## config.mk

```make
export PLATFORM = ihp-sg13g2
export DESIGN_NAME = fxp_adder_rr_scheduler_flat
export DESIGN_NICKNAME = d
export VERILOG_FILES = /design/src/rtl/fxp_adder_rr_scheduler_if.sv /design/src/rtl/fxp_adder_rr_scheduler.sv /design/src/flat_wrapper.sv
export SDC_FILE = /design/constraint.sdc
export NUM_CORES = 1
export LEC_CHECK = 0
export ABC_AREA = 1
export BUFFER_PORTS_ARGS = -buffer_cell sg13g2_buf_2
export CAP_MARGIN = 20
export CORE_MARGIN = 30
export CORE_UTILIZATION = 40
export CTS_BUF_LIST = sg13g2_buf_4 sg13g2_buf_8
export DETAILED_ROUTE_END_ITERATION = 8
export GPL_TIMING_DRIVEN = 0
export HOLD_SLACK_MARGIN = 0.05
export PLACE_DENSITY = 0.64
export SYNTH_ARGS = -nofsm -noshare
export SYNTH_HDL_FRONTEND = slang
export SYNTH_SLANG_ARGS = --single-unit
```

## constraint.sdc

```tcl
create_clock -name clk -period 2.7 [get_ports clk]
set_input_delay 0.27 -clock clk [delete_from_list [all_inputs] [get_ports clk]]
set_output_delay 0.27 -clock clk [all_outputs]
set_load 0.01 [all_outputs]
```

## src/rtl/fxp_adder_rr_scheduler_if.sv

```systemverilog
// Request/response bundle between N requesters and the shared-adder scheduler.
// master: requester side (drives operands and response accept).
// slave : scheduler side (drives accept, result valid and result data).
interface fxp_adder_rr_scheduler_if #(
  parameter int N = 4,
  parameter int W = 8
);
  logic [N-1:0]       req_valid;
  logic [N-1:0]       req_ready;
  logic [N*W-1:0]     req_a;
  logic [N*W-1:0]     req_b;
  logic [N-1:0]       rsp_valid;
  logic [N-1:0]       rsp_ready;
  logic [N*(W+1)-1:0] rsp_sum;

  modport master (
    output req_valid, req_a, req_b, rsp_ready,
    input  req_ready, rsp_valid, rsp_sum
  );

  modport slave (
    input  req_valid, req_a, req_b, rsp_ready,
    output req_ready, rsp_valid, rsp_sum
  );
endinterface

```

## src/rtl/fxp_adder_rr_scheduler.sv

```systemverilog
// Purpose : round-robin share of one external pipelined signed adder among N requesters.
// Latency : request handshake at edge k -> rsp_valid after edge k+ADD_LAT; one issue per cycle.
// Backpr. : one op in flight per requester; result held until rsp_ready, requester blocked meanwhile.
// Ports   : clk/rst_n (async active-low); bus = per-requester req/rsp valid-ready channels;
//           add_a/add_b -> adder operands, add_sum <- adder result; idle = no requester busy;
//           issue_cnt = accepted operations (wraps).
module fxp_adder_rr_scheduler #(
  parameter int N       = 4,
  parameter int W       = 8,
  parameter int ADD_LAT = 1,
  parameter int CNT_W   = 16
) (
  input  logic                    clk,
  input  logic                    rst_n,
  fxp_adder_rr_scheduler_if.slave bus,
  output logic [W-1:0]            add_a,
  output logic [W-1:0]            add_b,
  input  logic [W:0]              add_sum,
  output logic                    idle,
  output logic [CNT_W-1:0]        issue_cnt
);

  localparam int IDW = (N > 1) ? $clog2(N) : 1;

  // One slot of the tag pipe: which requester owns the sum emerging from the adder.
  typedef struct packed {
    logic           vld;
    logic [IDW-1:0] id;
  } tag_t;

  logic [N-1:0]       busy;
  logic [N-1:0]       elig;
  logic [N-1:0]       grant;
  logic [IDW-1:0]     grant_id;
  logic [IDW-1:0]     scan_idx;
  logic               any_grant;
  logic [IDW-1:0]     last;
  tag_t               tag_pipe [ADD_LAT];
  tag_t               tag_out;
  logic [N-1:0]       rsp_set;
  logic [N-1:0]       rsp_hs;
  logic [N-1:0]       rsp_vld_q;
  logic [N*(W+1)-1:0] rsp_sum_q;

  // (base + off) mod N, with off in 1..N so a single subtract suffices.
  function automatic logic [IDW-1:0] rr_idx(input logic [IDW-1:0] base, input int off);
    int s;
    s = int'(base) + off;
    if (s >= N) s = s - N;
    return IDW'(s);
  endfunction

  // Busy is the registered copy, so a requester whose response is consumed this
  // cycle only becomes eligible again on the following cycle.
  assign elig = bus.req_valid & ~busy;

  // Scan starts just after the last winner; depends only on valid/busy, never on operands.
  always_comb begin
    grant     = '0;
    grant_id  = '0;
    scan_idx  = '0;
    any_grant = 1'b0;
    for (int off = 1; off <= N; off++) begin
      scan_idx = rr_idx(last, off);
      if (!any_grant && elig[scan_idx]) begin
        any_grant = 1'b1;
        grant_id  = scan_idx;
      end
    end
    if (any_grant) grant[grant_id] = 1'b1;
  end

  assign bus.req_ready = grant;

  always_comb begin
    add_a = '0;
    add_b = '0;
    for (int i = 0; i < N; i++) begin
      if (grant[i]) begin
        add_a = bus.req_a[i*W +: W];
        add_b = bus.req_b[i*W +: W];
      end
    end
  end

  // Tag pipe mirrors the adder depth; a bubble is shifted in on cycles with no grant.
  always_ff @(posedge clk or negedge rst_n) begin
    if (!rst_n) begin
      for (int s = 0; s < ADD_LAT; s++) tag_pipe[s] <= '0;
    end else begin
      tag_pipe[0] <= {any_grant, grant_id};
      for (int s = 1; s < ADD_LAT; s++) tag_pipe[s] <= tag_pipe[s-1];
    end
  end

  assign tag_out = tag_pipe[ADD_LAT-1];

  always_comb begin
    rsp_set = '0;
    for (int i = 0; i < N; i++) begin
      rsp_set[i] = tag_out.vld && (tag_out.id == IDW'(i));
    end
  end

  assign rsp_hs = rsp_vld_q & bus.rsp_ready;

  // A set and a clear on the same requester cannot coincide: a requester holding
  // a response is busy and so has nothing in the tag pipe.
  always_ff @(posedge clk or negedge rst_n) begin
    if (!rst_n) begin
      busy      <= '0;
      last      <= IDW'(N-1);
      issue_cnt <= '0;
      rsp_vld_q <= '0;
      rsp_sum_q <= '0;
    end else begin
      busy      <= (busy | grant) & ~rsp_hs;
      rsp_vld_q <= (rsp_vld_q & ~rsp_hs) | rsp_set;
      if (any_grant) begin
        last      <= grant_id;
        issue_cnt <= issue_cnt + CNT_W'(1);
      end
      for (int i = 0; i < N; i++) begin
        if (rsp_set[i]) rsp_sum_q[i*(W+1) +: W+1] <= add_sum;
      end
    end
  end

  assign bus.rsp_valid = rsp_vld_q;
  assign bus.rsp_sum   = rsp_sum_q;
  assign idle          = ~|busy;

endmodule

```

## src/flat_wrapper.sv

```systemverilog
// flat-port wrapper written by rule: the top's interface ports become plain ports
module fxp_adder_rr_scheduler_flat 
#(
  parameter int N       = 4,
  parameter int W       = 8,
  parameter int ADD_LAT = 1,
  parameter int CNT_W   = 16
)
  (clk, rst_n, add_a, add_b, add_sum, idle, issue_cnt, bus_req_valid, bus_req_a, bus_req_b, bus_rsp_ready, bus_req_ready, bus_rsp_valid, bus_rsp_sum);
  fxp_adder_rr_scheduler_if #(.N(N), .W(W)) bus_i ();
  input  logic clk;
  input  logic rst_n;
  output logic [W-1:0] add_a;
  output logic [W-1:0] add_b;
  input  logic [W:0] add_sum;
  output logic idle;
  output logic [CNT_W-1:0] issue_cnt;
  input wire logic [$bits(bus_i.req_valid)-1:0] bus_req_valid;
  input wire logic [$bits(bus_i.req_a)-1:0] bus_req_a;
  input wire logic [$bits(bus_i.req_b)-1:0] bus_req_b;
  input wire logic [$bits(bus_i.rsp_ready)-1:0] bus_rsp_ready;
  output wire logic [$bits(bus_i.req_ready)-1:0] bus_req_ready;
  output wire logic [$bits(bus_i.rsp_valid)-1:0] bus_rsp_valid;
  output wire logic [$bits(bus_i.rsp_sum)-1:0] bus_rsp_sum;
  assign bus_i.req_valid = bus_req_valid;
  assign bus_i.req_a = bus_req_a;
  assign bus_i.req_b = bus_req_b;
  assign bus_i.rsp_ready = bus_rsp_ready;
  assign bus_req_ready = bus_i.req_ready;
  assign bus_rsp_valid = bus_i.rsp_valid;
  assign bus_rsp_sum = bus_i.rsp_sum;
  fxp_adder_rr_scheduler #(.N(N), .W(W), .ADD_LAT(ADD_LAT), .CNT_W(CNT_W)) u_core (.clk(clk), .rst_n(rst_n), .bus(bus_i), .add_a(add_a), .add_b(add_b), .add_sum(add_sum), .idle(idle), .issue_cnt(issue_cnt));
endmodule
```

# == After elaboration in Yosys (flattened, before gate mapping) ==
# Cells that the tools add are included.
# op_classes
n_mux,31
order_cmp,10
n_bitwise,8
n_eq_ne,3
mul,0
div,0
n_reduce_logical,14
shift,0
addsub,9
# ops
op,n
8-bit 2-to-1 mux,8
"16-bit by 1-bit adder with 16-bit output, second input constant",1
4-bit bitwise AND,4
2-bit 2-to-1 mux,8
"2-bit by 3-bit < comparator with 1-bit output, second input constant",5
"3-bit >= comparator, second input constant",3
1-bit 2-to-1 mux,9
1-bit binary-select mux with 2-bit select,4
1-bit logical AND,8
4-bit NOT,2
4-bit bitwise OR,2
"2-bit by 1-bit subtractor with 2-bit output, second input constant",4
"2-bit by 2-bit adder with 3-bit output, second input constant",2
"2-bit by 3-bit adder with 4-bit output, second input constant",1
"2-bit == test, second input constant",2
"4-bit by 3-bit >= comparator with 1-bit output, second input constant",1
1-bit zero test,4
4-bit 2-to-1 mux,1
4-bit OR reduction,1
"2-bit by 1-bit adder with 3-bit output, second input constant",1
1-bit demux with 2-bit select,1
"2-bit by 1-bit == test with 1-bit output, second input constant",1
"2-bit by 1-bit >= comparator with 1-bit output, second input constant",1
2-bit zero test,1
# word_totals
input_bits,83
out_inout_bits,77
latchBits,0
ram_bits,0
word_cells,85
reg_bits,65
romBits,0
mem_count,0

# == Logic depth before layout (Yosys ltp) ==
# Gate-level depths: netlist (run 1).
# depth
word_depth,24
mapped_depth,16

# == Worst setup path before layout (run 1) ==
# OpenSTA, ideal clock, no wires.
# synth_path
path_kind,reg-to-output
from,reg u_core.last[0]
to,out add_a[6]
path_slack_ns,1.185
arrival_ns,1.245
stages_incl_launch_ff,15
required_ns,2.430
cell_sequence,dfrbpq_1 > buf_16 > nand3_1 > o21ai_1 > nor2_2 > and2_1 > buf_8 > inv_8 > nand3_1 > inv_2 > nand2_2 > buf_8 > nor2b_1 > nor2_1 > nand2_1
# synth_between
elab_cells_between_ends,48
# synth_lines
item,line,source
start: declaration,fxp_adder_rr_scheduler.sv:37,logic [IDW-1:0] last;
start signal: assignment,fxp_adder_rr_scheduler.sv:112,last <= IDW'(N-1);
start signal: assignment,fxp_adder_rr_scheduler.sv:120,last <= grant_id;
2-bit by 1-bit adder with 3-bit output,fxp_adder_rr_scheduler.sv:48,s = int'(base) + off;
3-bit >= comparator / 2-bit by 1-bit subtractor with 2-bit output (equally long branches),fxp_adder_rr_scheduler.sv:49,if (s >= N) s = s - N;
2-bit 2-to-1 mux,fxp_adder_rr_scheduler.sv:49,
1-bit binary-select mux with 2-bit select,fxp_adder_rr_scheduler.sv:65,if (!any_grant && elig[scan_idx]) begin
1-bit 2-to-1 mux (implied by the code),fxp_adder_rr_scheduler.sv:65,
1-bit 2-to-1 mux,fxp_adder_rr_scheduler.sv:65,
1-bit zero test,fxp_adder_rr_scheduler.sv:65,
1-bit logical AND,fxp_adder_rr_scheduler.sv:65,
[3 not listed],n/a,
1-bit 2-to-1 mux,fxp_adder_rr_scheduler.sv:65,
1-bit zero test,fxp_adder_rr_scheduler.sv:65,
1-bit logical AND,fxp_adder_rr_scheduler.sv:65,
1-bit 2-to-1 mux *,fxp_adder_rr_scheduler.sv:65,
net u_core.any_grant,fxp_adder_rr_scheduler.sv:36,logic any_grant;
4-bit 2-to-1 mux *,fxp_adder_rr_scheduler.sv:70,if (any_grant) grant[grant_id] = 1'b1;
8-bit 2-to-1 mux (3 in series),fxp_adder_rr_scheduler.sv:79,if (grant[i]) begin
8-bit 2-to-1 mux *,fxp_adder_rr_scheduler.sv:79,
end: declaration,flat_wrapper.sv:13,output logic [W-1:0] add_a;
# The timed path passes the listed nets; every way through them passes the cells marked *. The select of a mux whose other input is x is not followed.

# == Worst setup path in the final report (run 1) ==
# layout_path
from,reg u_core.last[0]
to,out add_b[1]
# layout_between
elab_cells_between_ends,48
# layout_lines
item,line,source
2-bit by 1-bit adder with 3-bit output,fxp_adder_rr_scheduler.sv:48,
3-bit >= comparator / 2-bit by 1-bit subtractor with 2-bit output (equally long branches),fxp_adder_rr_scheduler.sv:49,
2-bit 2-to-1 mux,fxp_adder_rr_scheduler.sv:49,
1-bit binary-select mux with 2-bit select,fxp_adder_rr_scheduler.sv:65,
1-bit 2-to-1 mux (implied by the code),fxp_adder_rr_scheduler.sv:65,
1-bit 2-to-1 mux,fxp_adder_rr_scheduler.sv:65,
1-bit zero test,fxp_adder_rr_scheduler.sv:65,
1-bit logical AND,fxp_adder_rr_scheduler.sv:65,
[3 not listed],n/a,
1-bit 2-to-1 mux,fxp_adder_rr_scheduler.sv:65,
1-bit zero test,fxp_adder_rr_scheduler.sv:65,
1-bit logical AND,fxp_adder_rr_scheduler.sv:65,
1-bit 2-to-1 mux *,fxp_adder_rr_scheduler.sv:65,
net u_core.any_grant,fxp_adder_rr_scheduler.sv:36,
4-bit 2-to-1 mux *,fxp_adder_rr_scheduler.sv:70,
8-bit 2-to-1 mux (3 in series),fxp_adder_rr_scheduler.sv:79,
8-bit 2-to-1 mux *,fxp_adder_rr_scheduler.sv:79,
end: declaration,flat_wrapper.sv:14,output logic [W-1:0] add_b;
# Marked as above.

==> results of run 1 <==
[per-layer routing]
layer,vias up,wire (um)
Metal2,1441,8920
Metal4,0,160
Metal1,1753,-
Metal5,-,0
Metal3,29,9060
[flip-flops by register name (all words and copies together), names as in the netlist]
register / count
u_core.bus.rsp_sum: 36
u_core.issue_cnt: 16
u_core.bus.rsp_valid: 4
u_core.busy: 4
u_core.tag_out: 3
u_core.last: 2
[timing repair]
action,CTS,global route
hold buffers,0,1
setup endpoints to repair,16,15
endpoints found under the hold margin,0,1
pin swaps,1,2
gates resized for setup,6,6
setup buffers,1,2
[cell families after synthesis]
| family | synth area share [%] |
|---|---|
| AO/OA/AOI/OAI | 8.31 |
| XOR/XNOR | 3.03 |
| buffers and inverters | 7.12 |
| flip-flops | 51.2 |
| AND/OR/NAND/NOR | 30.3 |
[final cells by class]
cell class / instances / area (um^2) / area share, %
clock buffer: 17 / 392 / 4.66
inverter: 37 / 236 / 2.80
clock inverter: 15 / 81.6 / 0.970
timing repair buffer: 192 / 1720 / 20.5
buffer: 12 / 207 / 2.46
sequential: 65 / 3190 / 37.9
multi-input combinational: 288 / 2590 / 30.8
[worst max-delay path by stage]
stage,start,endpoint
finish,u_core.last[0],add_b[1]
detailed placement,u_core.last[0],add_b[1]
global placement,bus_req_valid[2],add_b[0]
CTS,u_core.last[0],add_b[1]
global route,u_core.last[0],add_b[0]
floorplan,bus_req_valid[2],add_a[6]
[Yosys cell counts (all sizes together)]
master	instances
nand2	85
nor2b	72
dfrbpq	65
o21ai	48
nor2	43
inv	37
buf	12
nand3	11
xnor2	10
a22oi	5
a21oi	3
xor2	3
nand4	2
nor3	2
and2	1
nand2b	1
nand3b	1
nor4	1
[cells in the final DEF, fill, tap and decap left out]
master and n:
sg13g2_and2_1 1, sg13g2_nor2b_1 52, sg13g2_a22oi_1 5, sg13g2_nor2_2 3
sg13g2_dfrbpq_2 1, sg13g2_inv_2 3, sg13g2_inv_1 45, sg13g2_nand3b_1 1
sg13g2_buf_2 164, sg13g2_nand2b_1 1, sg13g2_o21ai_1 48, sg13g2_inv_4 3
sg13g2_nand4_1 2, sg13g2_nand3_1 11, sg13g2_a21oi_1 3, sg13g2_dlygate4sd3_1 1
sg13g2_buf_8 21, sg13g2_nor2_1 40, sg13g2_xor2_1 3, sg13g2_inv_8 1
sg13g2_nor4_1 1, sg13g2_xnor2_1 10, sg13g2_buf_1 30, sg13g2_buf_4 4
sg13g2_nand2_2 11, sg13g2_dfrbpq_1 64, sg13g2_nand2_1 74, sg13g2_nor3_1 2
sg13g2_buf_16 1, sg13g2_nor2b_2 20
[stage by stage]
stage / util [%] / setup slack, ns
floorplan: - / 1.18
global placement: 51.0 / 0.853
detailed placement: 52.4 / 0.0240
CTS: 55.6 / 0.0410
global route: 56.0 / 0.0121
finish: 56.0 / 0.219
==> impl_metrics.xml, run 1 <==
<?xml version="1.0" encoding="UTF-8"?>
<metrics>
  <group name="timing">
    <metric name="relSlewSlack" unit="%">90.0</metric>
    <metric name="hold_slack" unit="ns">0.0778</metric>
    <metric name="finClkSkew" unit="ns">0.00561</metric>
    <metric name="slew_violations" unit="">0</metric>
    <metric name="rsz_0062_raised_after_global_routing" unit="">false</metric>
    <metric name="final_hold_viol_count" unit="">0</metric>
    <metric name="fmaxAchievable" unit="MHz">403</metric>
    <metric name="tightestPinTransition" unit="ns">0.251</metric>
    <metric name="post-route-min-period" unit="ns">2.48</metric>
    <metric name="final.setup.tns" unit="ns">0</metric>
    <metric name="timing.final.setup_violations" unit="">0</metric>
    <metric name="drv_fanout" unit="">1</metric>
    <metric name="period_share" unit="%">91.9</metric>
  </group>
  <group name="cells_and_area">
    <metric name="drive_above_1_share" unit="%">37.1</metric>
    <metric name="layout-area-overhead-vs-synth" unit="%">35.3</metric>
    <metric name="final_stage_net_count" unit="">696</metric>
    <metric name="n_antenna_cell" unit="">0</metric>
    <metric name="final-instance-count-excl-fill" unit="">626</metric>
    <metric name="final_cell_area" unit="um^2">8420</metric>
    <metric name="filler_cell_count" unit="">891</metric>
  </group>
  <group name="die">
    <metric name="die_width" unit="um">185</metric>
    <metric name="num_rows" unit="">32</metric>
    <metric name="num_tap_cells" unit="">0</metric>
    <metric name="fp.dieArea" unit="um^2">34100</metric>
    <metric name="initial_cell_density_of_the_core" unit="%">41.4</metric>
    <metric name="io_pins" unit="">160</metric>
    <metric name="core-area" unit="um^2">15000</metric>
    <metric name="chipHeight" unit="um">185</metric>
  </group>
  <group name="grt">
    <metric name="grt.busiest_layer" unit="">Metal2</metric>
    <metric name="overflow" unit="">0</metric>
    <metric name="grt.metal2_usage" unit="%">16.6</metric>
    <metric name="antenna_found_initial" unit="">0</metric>
    <metric name="total_global_routing_track_utilization" unit="%">7.19</metric>
    <metric name="grt_pass1_wl" unit="mm">26.2</metric>
    <metric name="grt_start_max_net_pins" unit="">17</metric>
    <metric name="metal3_usage" unit="%">12.5</metric>
    <metric name="global_route.usage.metal4" unit="%">0.0130</metric>
    <metric name="first_global_vias" unit="">3475</metric>
  </group>
  <group name="clock_tree">
    <metric name="numCtsBuffers" unit="">17</metric>
    <metric name="cts.path.max_buffers" unit="">2</metric>
    <metric name="tritoncts" unit="">built</metric>
    <metric name="worst_setup_hold_path_clk_slew" unit="ns">0.03</metric>
    <metric name="clock-sinks" unit="">65</metric>
    <metric name="htree_levels" unit="">4</metric>
    <metric name="worst_skew_pair.late_latency" unit="ns">0.33</metric>
    <metric name="cts_root_buffer" unit="">sg13g2_buf_4</metric>
  </group>
  <group name="synth">
    <metric name="synth_cell_types" unit="">26</metric>
    <metric name="synthesis.yosys.warnings" unit="">1</metric>
    <metric name="yosysSeqAreaShare" unit="%">51.2</metric>
    <metric name="yosys_register_bits" unit="">65</metric>
    <metric name="syn-instance-count" unit="">402</metric>
    <metric name="syn_area" unit="um^2">6220</metric>
    <metric name="avgSynthCellArea" unit="um^2">15.5</metric>
    <metric name="synth_top_cells_by_area" unit="">sg13g2_dfrbpq_1 (51%), sg13g2_nand2_1 (8.6%), sg13g2_nor2b_1 (7.6%)</metric>
    <metric name="syn_nets" unit="">485</metric>
    <metric name="synth_top_area_cell" unit="">sg13g2_dfrbpq_1</metric>
    <metric name="synth_top_area_share" unit="%">51.2</metric>
  </group>
  <group name="setup_path">
    <metric name="cp_slowest_cell" unit="">sg13g2_dfrbpq_2</metric>
    <metric name="rr_worst_depth" unit="">17</metric>
    <metric name="reg2reg_setup_slack" unit="ns">0.87</metric>
    <metric name="critical-path-max-stage-delay" unit="ns">0.21</metric>
    <metric name="timing.critical_path.required" unit="ns">2.43</metric>
    <metric name="worst_r2r_startpoint" unit="">u_core.last[0]</metric>
    <metric name="timing_worst_setup_path_type" unit="">flop to primary output</metric>
    <metric name="kind_of_capture_point_of_the_worst_setup_path" unit="">primary output</metric>
    <metric name="timing.critical_path.max_delay_family" unit="">buffers and inverters</metric>
    <metric name="worst_ep_arrival_time" unit="ns">2.21</metric>
    <metric name="crit_chain" unit="">buf_16 -&gt; buf_2 -&gt; nand3_1 -&gt; o21ai_1 -&gt; nor2_2 -&gt; and2_1 -&gt; buf_8 -&gt; buf_4 -&gt; inv_8 -&gt; buf_2 -&gt; nand3_1 -&gt; inv_2 -&gt; nand2_2 -&gt; buf_4 -&gt; buf_8 -&gt; buf_4 -&gt; nor2b_1 -&gt; nor2_1 -&gt; nand2_1 -&gt; buf_2</metric>
    <metric name="critPathLaunchType" unit="">flop</metric>
    <metric name="crit_path_max_fanout" unit="">8</metric>
    <metric name="crit_buf_inv" unit="">11</metric>
    <metric name="worstSetupPathDepth" unit="">20</metric>
    <metric name="regToRegEndpoint" unit="">u_core.busy[0]</metric>
  </group>
  <group name="placed_design">
    <metric name="dpl.cell_count" unit="">590</metric>
    <metric name="dp.final_hpwl" unit="mm">15.1</metric>
    <metric name="routabilityCongestion" unit="">0.617</metric>
    <metric name="port_buffers" unit="">159</metric>
    <metric name="postPlaceCellArea" unit="um^2">7870</metric>
  </group>
  <group name="detailed_routing">
    <metric name="drt-wirelength-per-cell" unit="um">29.0</metric>
    <metric name="drt-vias-per-instance" unit="">5.15</metric>
    <metric name="dr.pass1.iters" unit="">4</metric>
    <metric name="via_count" unit="">3223</metric>
    <metric name="ant_nets" unit="">0</metric>
    <metric name="drt_iter0_markers" unit="">137</metric>
    <metric name="finalWirelength" unit="mm">18.1</metric>
    <metric name="drc_errors" unit="">0</metric>
  </group>
  <group name="worst_hold_path">
    <metric name="min-delay-path-class" unit="">primary input to flop</metric>
    <metric name="min_delay_path_depth" unit="">2</metric>
    <metric name="whs_endpoint" unit="">u_core.bus.rsp_valid[3]</metric>
    <metric name="worstHoldStart" unit="">bus_rsp_ready[3]</metric>
  </group>
  <group name="job">
    <metric name="cap_violations" unit="">0</metric>
  </group>
  <group name="outcome">
    <metric name="violations" unit="">fanout limit</metric>
    <metric name="status" unit="">finished, violations left</metric>
  </group>
</metrics>
Power of run 1 is left out: the tool's default activity adds up to more than one toggle a clock period on the data nets, which glitch-free logic cannot reach.
==> inputs of run 2 (changes only) <==
--- a/config.mk
+++ b/config.mk
@@ -5,7 +5,6 @@
 export SDC_FILE = /design/constraint.sdc
 export NUM_CORES = 1
 export LEC_CHECK = 0
-export ABC_AREA = 1
 export BUFFER_PORTS_ARGS = -buffer_cell sg13g2_buf_2
 export CAP_MARGIN = 20
 export CORE_MARGIN = 30
@@ -14,7 +13,7 @@
 export DETAILED_ROUTE_END_ITERATION = 8
 export GPL_TIMING_DRIVEN = 0
 export HOLD_SLACK_MARGIN = 0.05
-export PLACE_DENSITY = 0.64
+export PLACE_DENSITY = 0.66
 export SYNTH_ARGS = -nofsm -noshare
 export SYNTH_HDL_FRONTEND = slang
 export SYNTH_SLANG_ARGS = --single-unit
==> impl_metrics.xml, run 2 <==
<?xml version="1.0" encoding="UTF-8"?>
<metrics>
  <group name="outcome">
    <metric name="status" unit="">finished, violations left</metric>
    <metric name="violations" unit="">fanout limit</metric>
  </group>
  <group name="detailed_routing">
    <metric name="via_count" unit="">2698</metric>
    <metric name="routedLengthmetal2" unit="mm">7.86</metric>
    <metric name="dr.pass1.iters" unit="">4</metric>
    <metric name="metal3WireLength" unit="mm">7.43</metric>
    <metric name="drt_iter0_markers" unit="">112</metric>
    <metric name="drt-wirelength-per-cell" unit="um">31.2</metric>
    <metric name="metal4WireLength" unit="um">319</metric>
    <metric name="drt-vias-per-instance" unit="">5.40</metric>
    <metric name="ant_nets" unit="">0</metric>
    <metric name="drc_errors" unit="">0</metric>
    <metric name="finalWirelength" unit="mm">15.6</metric>
  </group>
  <group name="grt">
    <metric name="grt.busiest_layer" unit="">Metal2</metric>
    <metric name="first_global_vias" unit="">2982</metric>
    <metric name="grt_pass1_wl" unit="mm">22.3</metric>
    <metric name="overflow" unit="">0</metric>
    <metric name="global_route.usage.metal4" unit="%">0</metric>
    <metric name="antenna_found_initial" unit="">0</metric>
    <metric name="grt.metal2_usage" unit="%">15.2</metric>
    <metric name="metal3_usage" unit="%">11.3</metric>
    <metric name="total_global_routing_track_utilization" unit="%">6.53</metric>
    <metric name="grt_start_max_net_pins" unit="">17</metric>
  </group>
  <group name="clock_tree">
    <metric name="numCtsBuffers" unit="">17</metric>
    <metric name="clock-sinks" unit="">65</metric>
    <metric name="cts.path.max_buffers" unit="">2</metric>
    <metric name="worst_skew_pair.late_latency" unit="ns">0.33</metric>
    <metric name="cts-hold-fix-buffers" unit="">0</metric>
    <metric name="tritoncts" unit="">built</metric>
    <metric name="cts_root_buffer" unit="">sg13g2_buf_4</metric>
    <metric name="cts_post_setup_buffers_inserted" unit="">0</metric>
    <metric name="worst_setup_hold_path_clk_slew" unit="ns">0.03</metric>
    <metric name="htree_levels" unit="">4</metric>
    <metric name="cts_resized" unit="">0</metric>
  </group>
  <group name="die">
    <metric name="fp.dieArea" unit="um^2">32000</metric>
    <metric name="num_rows" unit="">31</metric>
    <metric name="io_pins" unit="">160</metric>
    <metric name="core-area" unit="um^2">13800</metric>
    <metric name="chipHeight" unit="um">179</metric>
    <metric name="die_width" unit="um">179</metric>
    <metric name="num_tap_cells" unit="">0</metric>
    <metric name="initial_cell_density_of_the_core" unit="%">40.8</metric>
  </group>
  <group name="cells_and_area">
    <metric name="final-instance-count-excl-fill" unit="">500</metric>
    <metric name="most-common-layout-cells" unit="">sg13g2_buf_2 (166), sg13g2_dfrbpq_1 (65), sg13g2_nand2b_1 (40)</metric>
    <metric name="layout_commonest_cell" unit="">sg13g2_buf_2</metric>
    <metric name="n_antenna_cell" unit="">0</metric>
    <metric name="final_cell_area" unit="um^2">7750</metric>
    <metric name="drive_above_1_share" unit="%">39.0</metric>
    <metric name="largest_reg_flops" unit="">36</metric>
    <metric name="layout-area-overhead-vs-synth" unit="%">37.3</metric>
    <metric name="final_stage_net_count" unit="">570</metric>
  </group>
  <group name="timing">
    <metric name="slew_violations" unit="">0</metric>
    <metric name="finClkSkew" unit="ns">0.00294</metric>
    <metric name="tightestPinTransition" unit="ns">0.345</metric>
    <metric name="drv_fanout" unit="">1</metric>
    <metric name="relSlewSlack" unit="%">86.2</metric>
    <metric name="fmaxAchievable" unit="MHz">461</metric>
    <metric name="timing.final.setup_violations" unit="">0</metric>
    <metric name="final.setup.tns" unit="ns">0</metric>
    <metric name="post-route-min-period" unit="ns">2.17</metric>
    <metric name="rsz_0062_raised_after_global_routing" unit="">false</metric>
    <metric name="period_share" unit="%">80.4</metric>
    <metric name="final_hold_viol_count" unit="">0</metric>
    <metric name="hold_slack" unit="ns">0.0810</metric>
  </group>
  <group name="synth">
    <metric name="synth_top_area_cell" unit="">sg13g2_dfrbpq_1</metric>
    <metric name="syn_area" unit="um^2">5640</metric>
    <metric name="yosys_register_bits" unit="">65</metric>
    <metric name="synth_top_cells_by_area" unit="">sg13g2_dfrbpq_1 (56%), sg13g2_mux2_1 (12%), sg13g2_nand2b_1 (6.4%)</metric>
    <metric name="synth_top_area_share" unit="%">56.4</metric>
    <metric name="synth_cell_types" unit="">27</metric>
    <metric name="syn_nets" unit="">366</metric>
    <metric name="synthTopCellsByCount" unit="">sg13g2_dfrbpq_1 (65), sg13g2_nand2b_1 (40), sg13g2_mux2_1 (36), sg13g2_nand3_1 (25), sg13g2_a22oi_1 (20)</metric>
    <metric name="ys.flop_type" unit="">sg13g2_dfrbpq_1</metric>
    <metric name="yosysSeqAreaShare" unit="%">56.4</metric>
    <metric name="post-synth-top-count-cell" unit="">sg13g2_dfrbpq_1</metric>
    <metric name="syn-instance-count" unit="">283</metric>
    <metric name="avgSynthCellArea" unit="um^2">19.9</metric>
    <metric name="synthesis.yosys.warnings" unit="">1</metric>
  </group>
  <group name="worst_hold_path">
    <metric name="whs_endpoint" unit="">u_core.bus.rsp_valid[3]</metric>
    <metric name="min-delay-path-class" unit="">primary input to flop</metric>
    <metric name="worstHoldStart" unit="">bus_rsp_ready[3]</metric>
    <metric name="min_delay_path_depth" unit="">2</metric>
  </group>
  <group name="placed_design">
    <metric name="port_buffers" unit="">159</metric>
    <metric name="dpl.cell_count" unit="">468</metric>
    <metric name="postPlaceCellArea" unit="um^2">7270</metric>
    <metric name="routabilityCongestion" unit="">0.616</metric>
    <metric name="dp.final_hpwl" unit="mm">13.1</metric>
  </group>
  <group name="job">
    <metric name="cap_violations" unit="">0</metric>
  </group>
  <group name="setup_path">
    <metric name="worst_r2r_startpoint" unit="">u_core.last[1]</metric>
    <metric name="regToRegEndpoint" unit="">u_core.busy[0]</metric>
    <metric name="critPathLaunchType" unit="">flop</metric>
    <metric name="reg2reg_setup_slack" unit="ns">1.15</metric>
    <metric name="worst_ep_arrival_time" unit="ns">1.90</metric>
    <metric name="timing.critical_path.required" unit="ns">2.43</metric>
    <metric name="rr_worst_depth" unit="">11</metric>
    <metric name="crit_path_max_fanout" unit="">8</metric>
    <metric name="kind_of_capture_point_of_the_worst_setup_path" unit="">primary output</metric>
    <metric name="timing_worst_setup_path_type" unit="">flop to primary output</metric>
  </group>
  <group name="power_and_ir_drop">
    <metric name="p_leak" unit="nW">432</metric>
    <metric name="vdd.ir_drop.worst" unit="mV">5.98</metric>
    <metric name="power_per_cell_area" unit="nW/um^2">556</metric>
  </group>
</metrics>
==> run 2: cell types whose count changed after synthesis, sizes merged, moves of 4 or more <==
cell    previous run  this run
xnor2             10        14
nor2b             72         6
nor2              43         7
nand3             11        25
o21ai             48        14
nand2             85        10
and2               1         5
mux2               0        36
nand2b             1        40
inv               37         8
a22oi              5        20
==> run 2: kinds of logic (layout without fill, tap and decap cells) <==
logic type      count (synthesis)  count (layout)  share of synthesized area, %
compound gates                 40              40                          7.25
xor+xnor                       16              16                          4.12
buf+inv                        23             240                          3.67
flops                          65              65                          56.4
mux                            36              36                          11.6
simple gates                  103             103                          16.9
==> run 2: report_power, final <==
group,total [mW],switching [mW],internal [mW]
Combinational,1.51,0.710,0.804
Clock,0.742,0.280,0.462
Sequential,2.05,0.169,1.88
==> run 2: per-layer routing <==
metal	vias to the layer above	share of wire, %
Metal3	43	48
Metal4	0	2.0
Metal1	1461	-
Metal5	-	0
Metal2	1194	50
==> run 2: through the flow <==
stage          setup slack (ns)  util (%)  power, mW
2_1_floorplan              1.46         -       2.88
3_3_place_gp               1.19      51.2       3.54
3_5_place_dp              0.844      52.6       3.61
4_1_cts                   0.499      56.0       4.36
5_1_grt                   0.360      56.0       4.54
6_report                  0.530      56.0       4.31
==> run 2: critical path: stages (launching register included) <==
cell and delay, ns:
sg13g2_dfrbpq_1 0.17, sg13g2_buf_2 0.07, sg13g2_buf_1 0.14, sg13g2_inv_2 0.10, sg13g2_o21ai_1 0.08, sg13g2_a221oi_1 0.14, sg13g2_buf_4 0.13, sg13g2_buf_1 0.18
sg13g2_buf_8 0.13, sg13g2_buf_1 0.16, sg13g2_a22oi_1 0.12, sg13g2_nand3_1 0.06, sg13g2_buf_2 0.09
==> run 2: cell type report <==
type | count | area, um^2
Fill cell | 775 | 6090
Sequential cell | 65 | 3180
Multi-Input combinational cell | 195 | 2250
Timing Repair Buffer | 185 | 1630
Clock buffer | 17 | 392
Buffer | 15 | 160
Clock inverter | 15 | 81.6
Inverter | 8 | 47.2
==> run 2: worst max path at each step <==
stage / from / endpoint / slack (ns) / depth (start not counted)
floorplan: bus_req_valid[3] / add_a[6] / 1.46 / 7
global placement: bus_req_valid[3] / add_b[5] / 1.19 / 9
detailed placement: bus_req_valid[3] / add_b[5] / 0.84 / 11
CTS: u_core.last[1] / add_a[6] / 0.50 / 12
global route: u_core.last[1] / add_b[0] / 0.36 / 12
finish: u_core.last[1] / add_b[2] / 0.53 / 12
No activity file was read; power rests on OpenSTA's default activity.
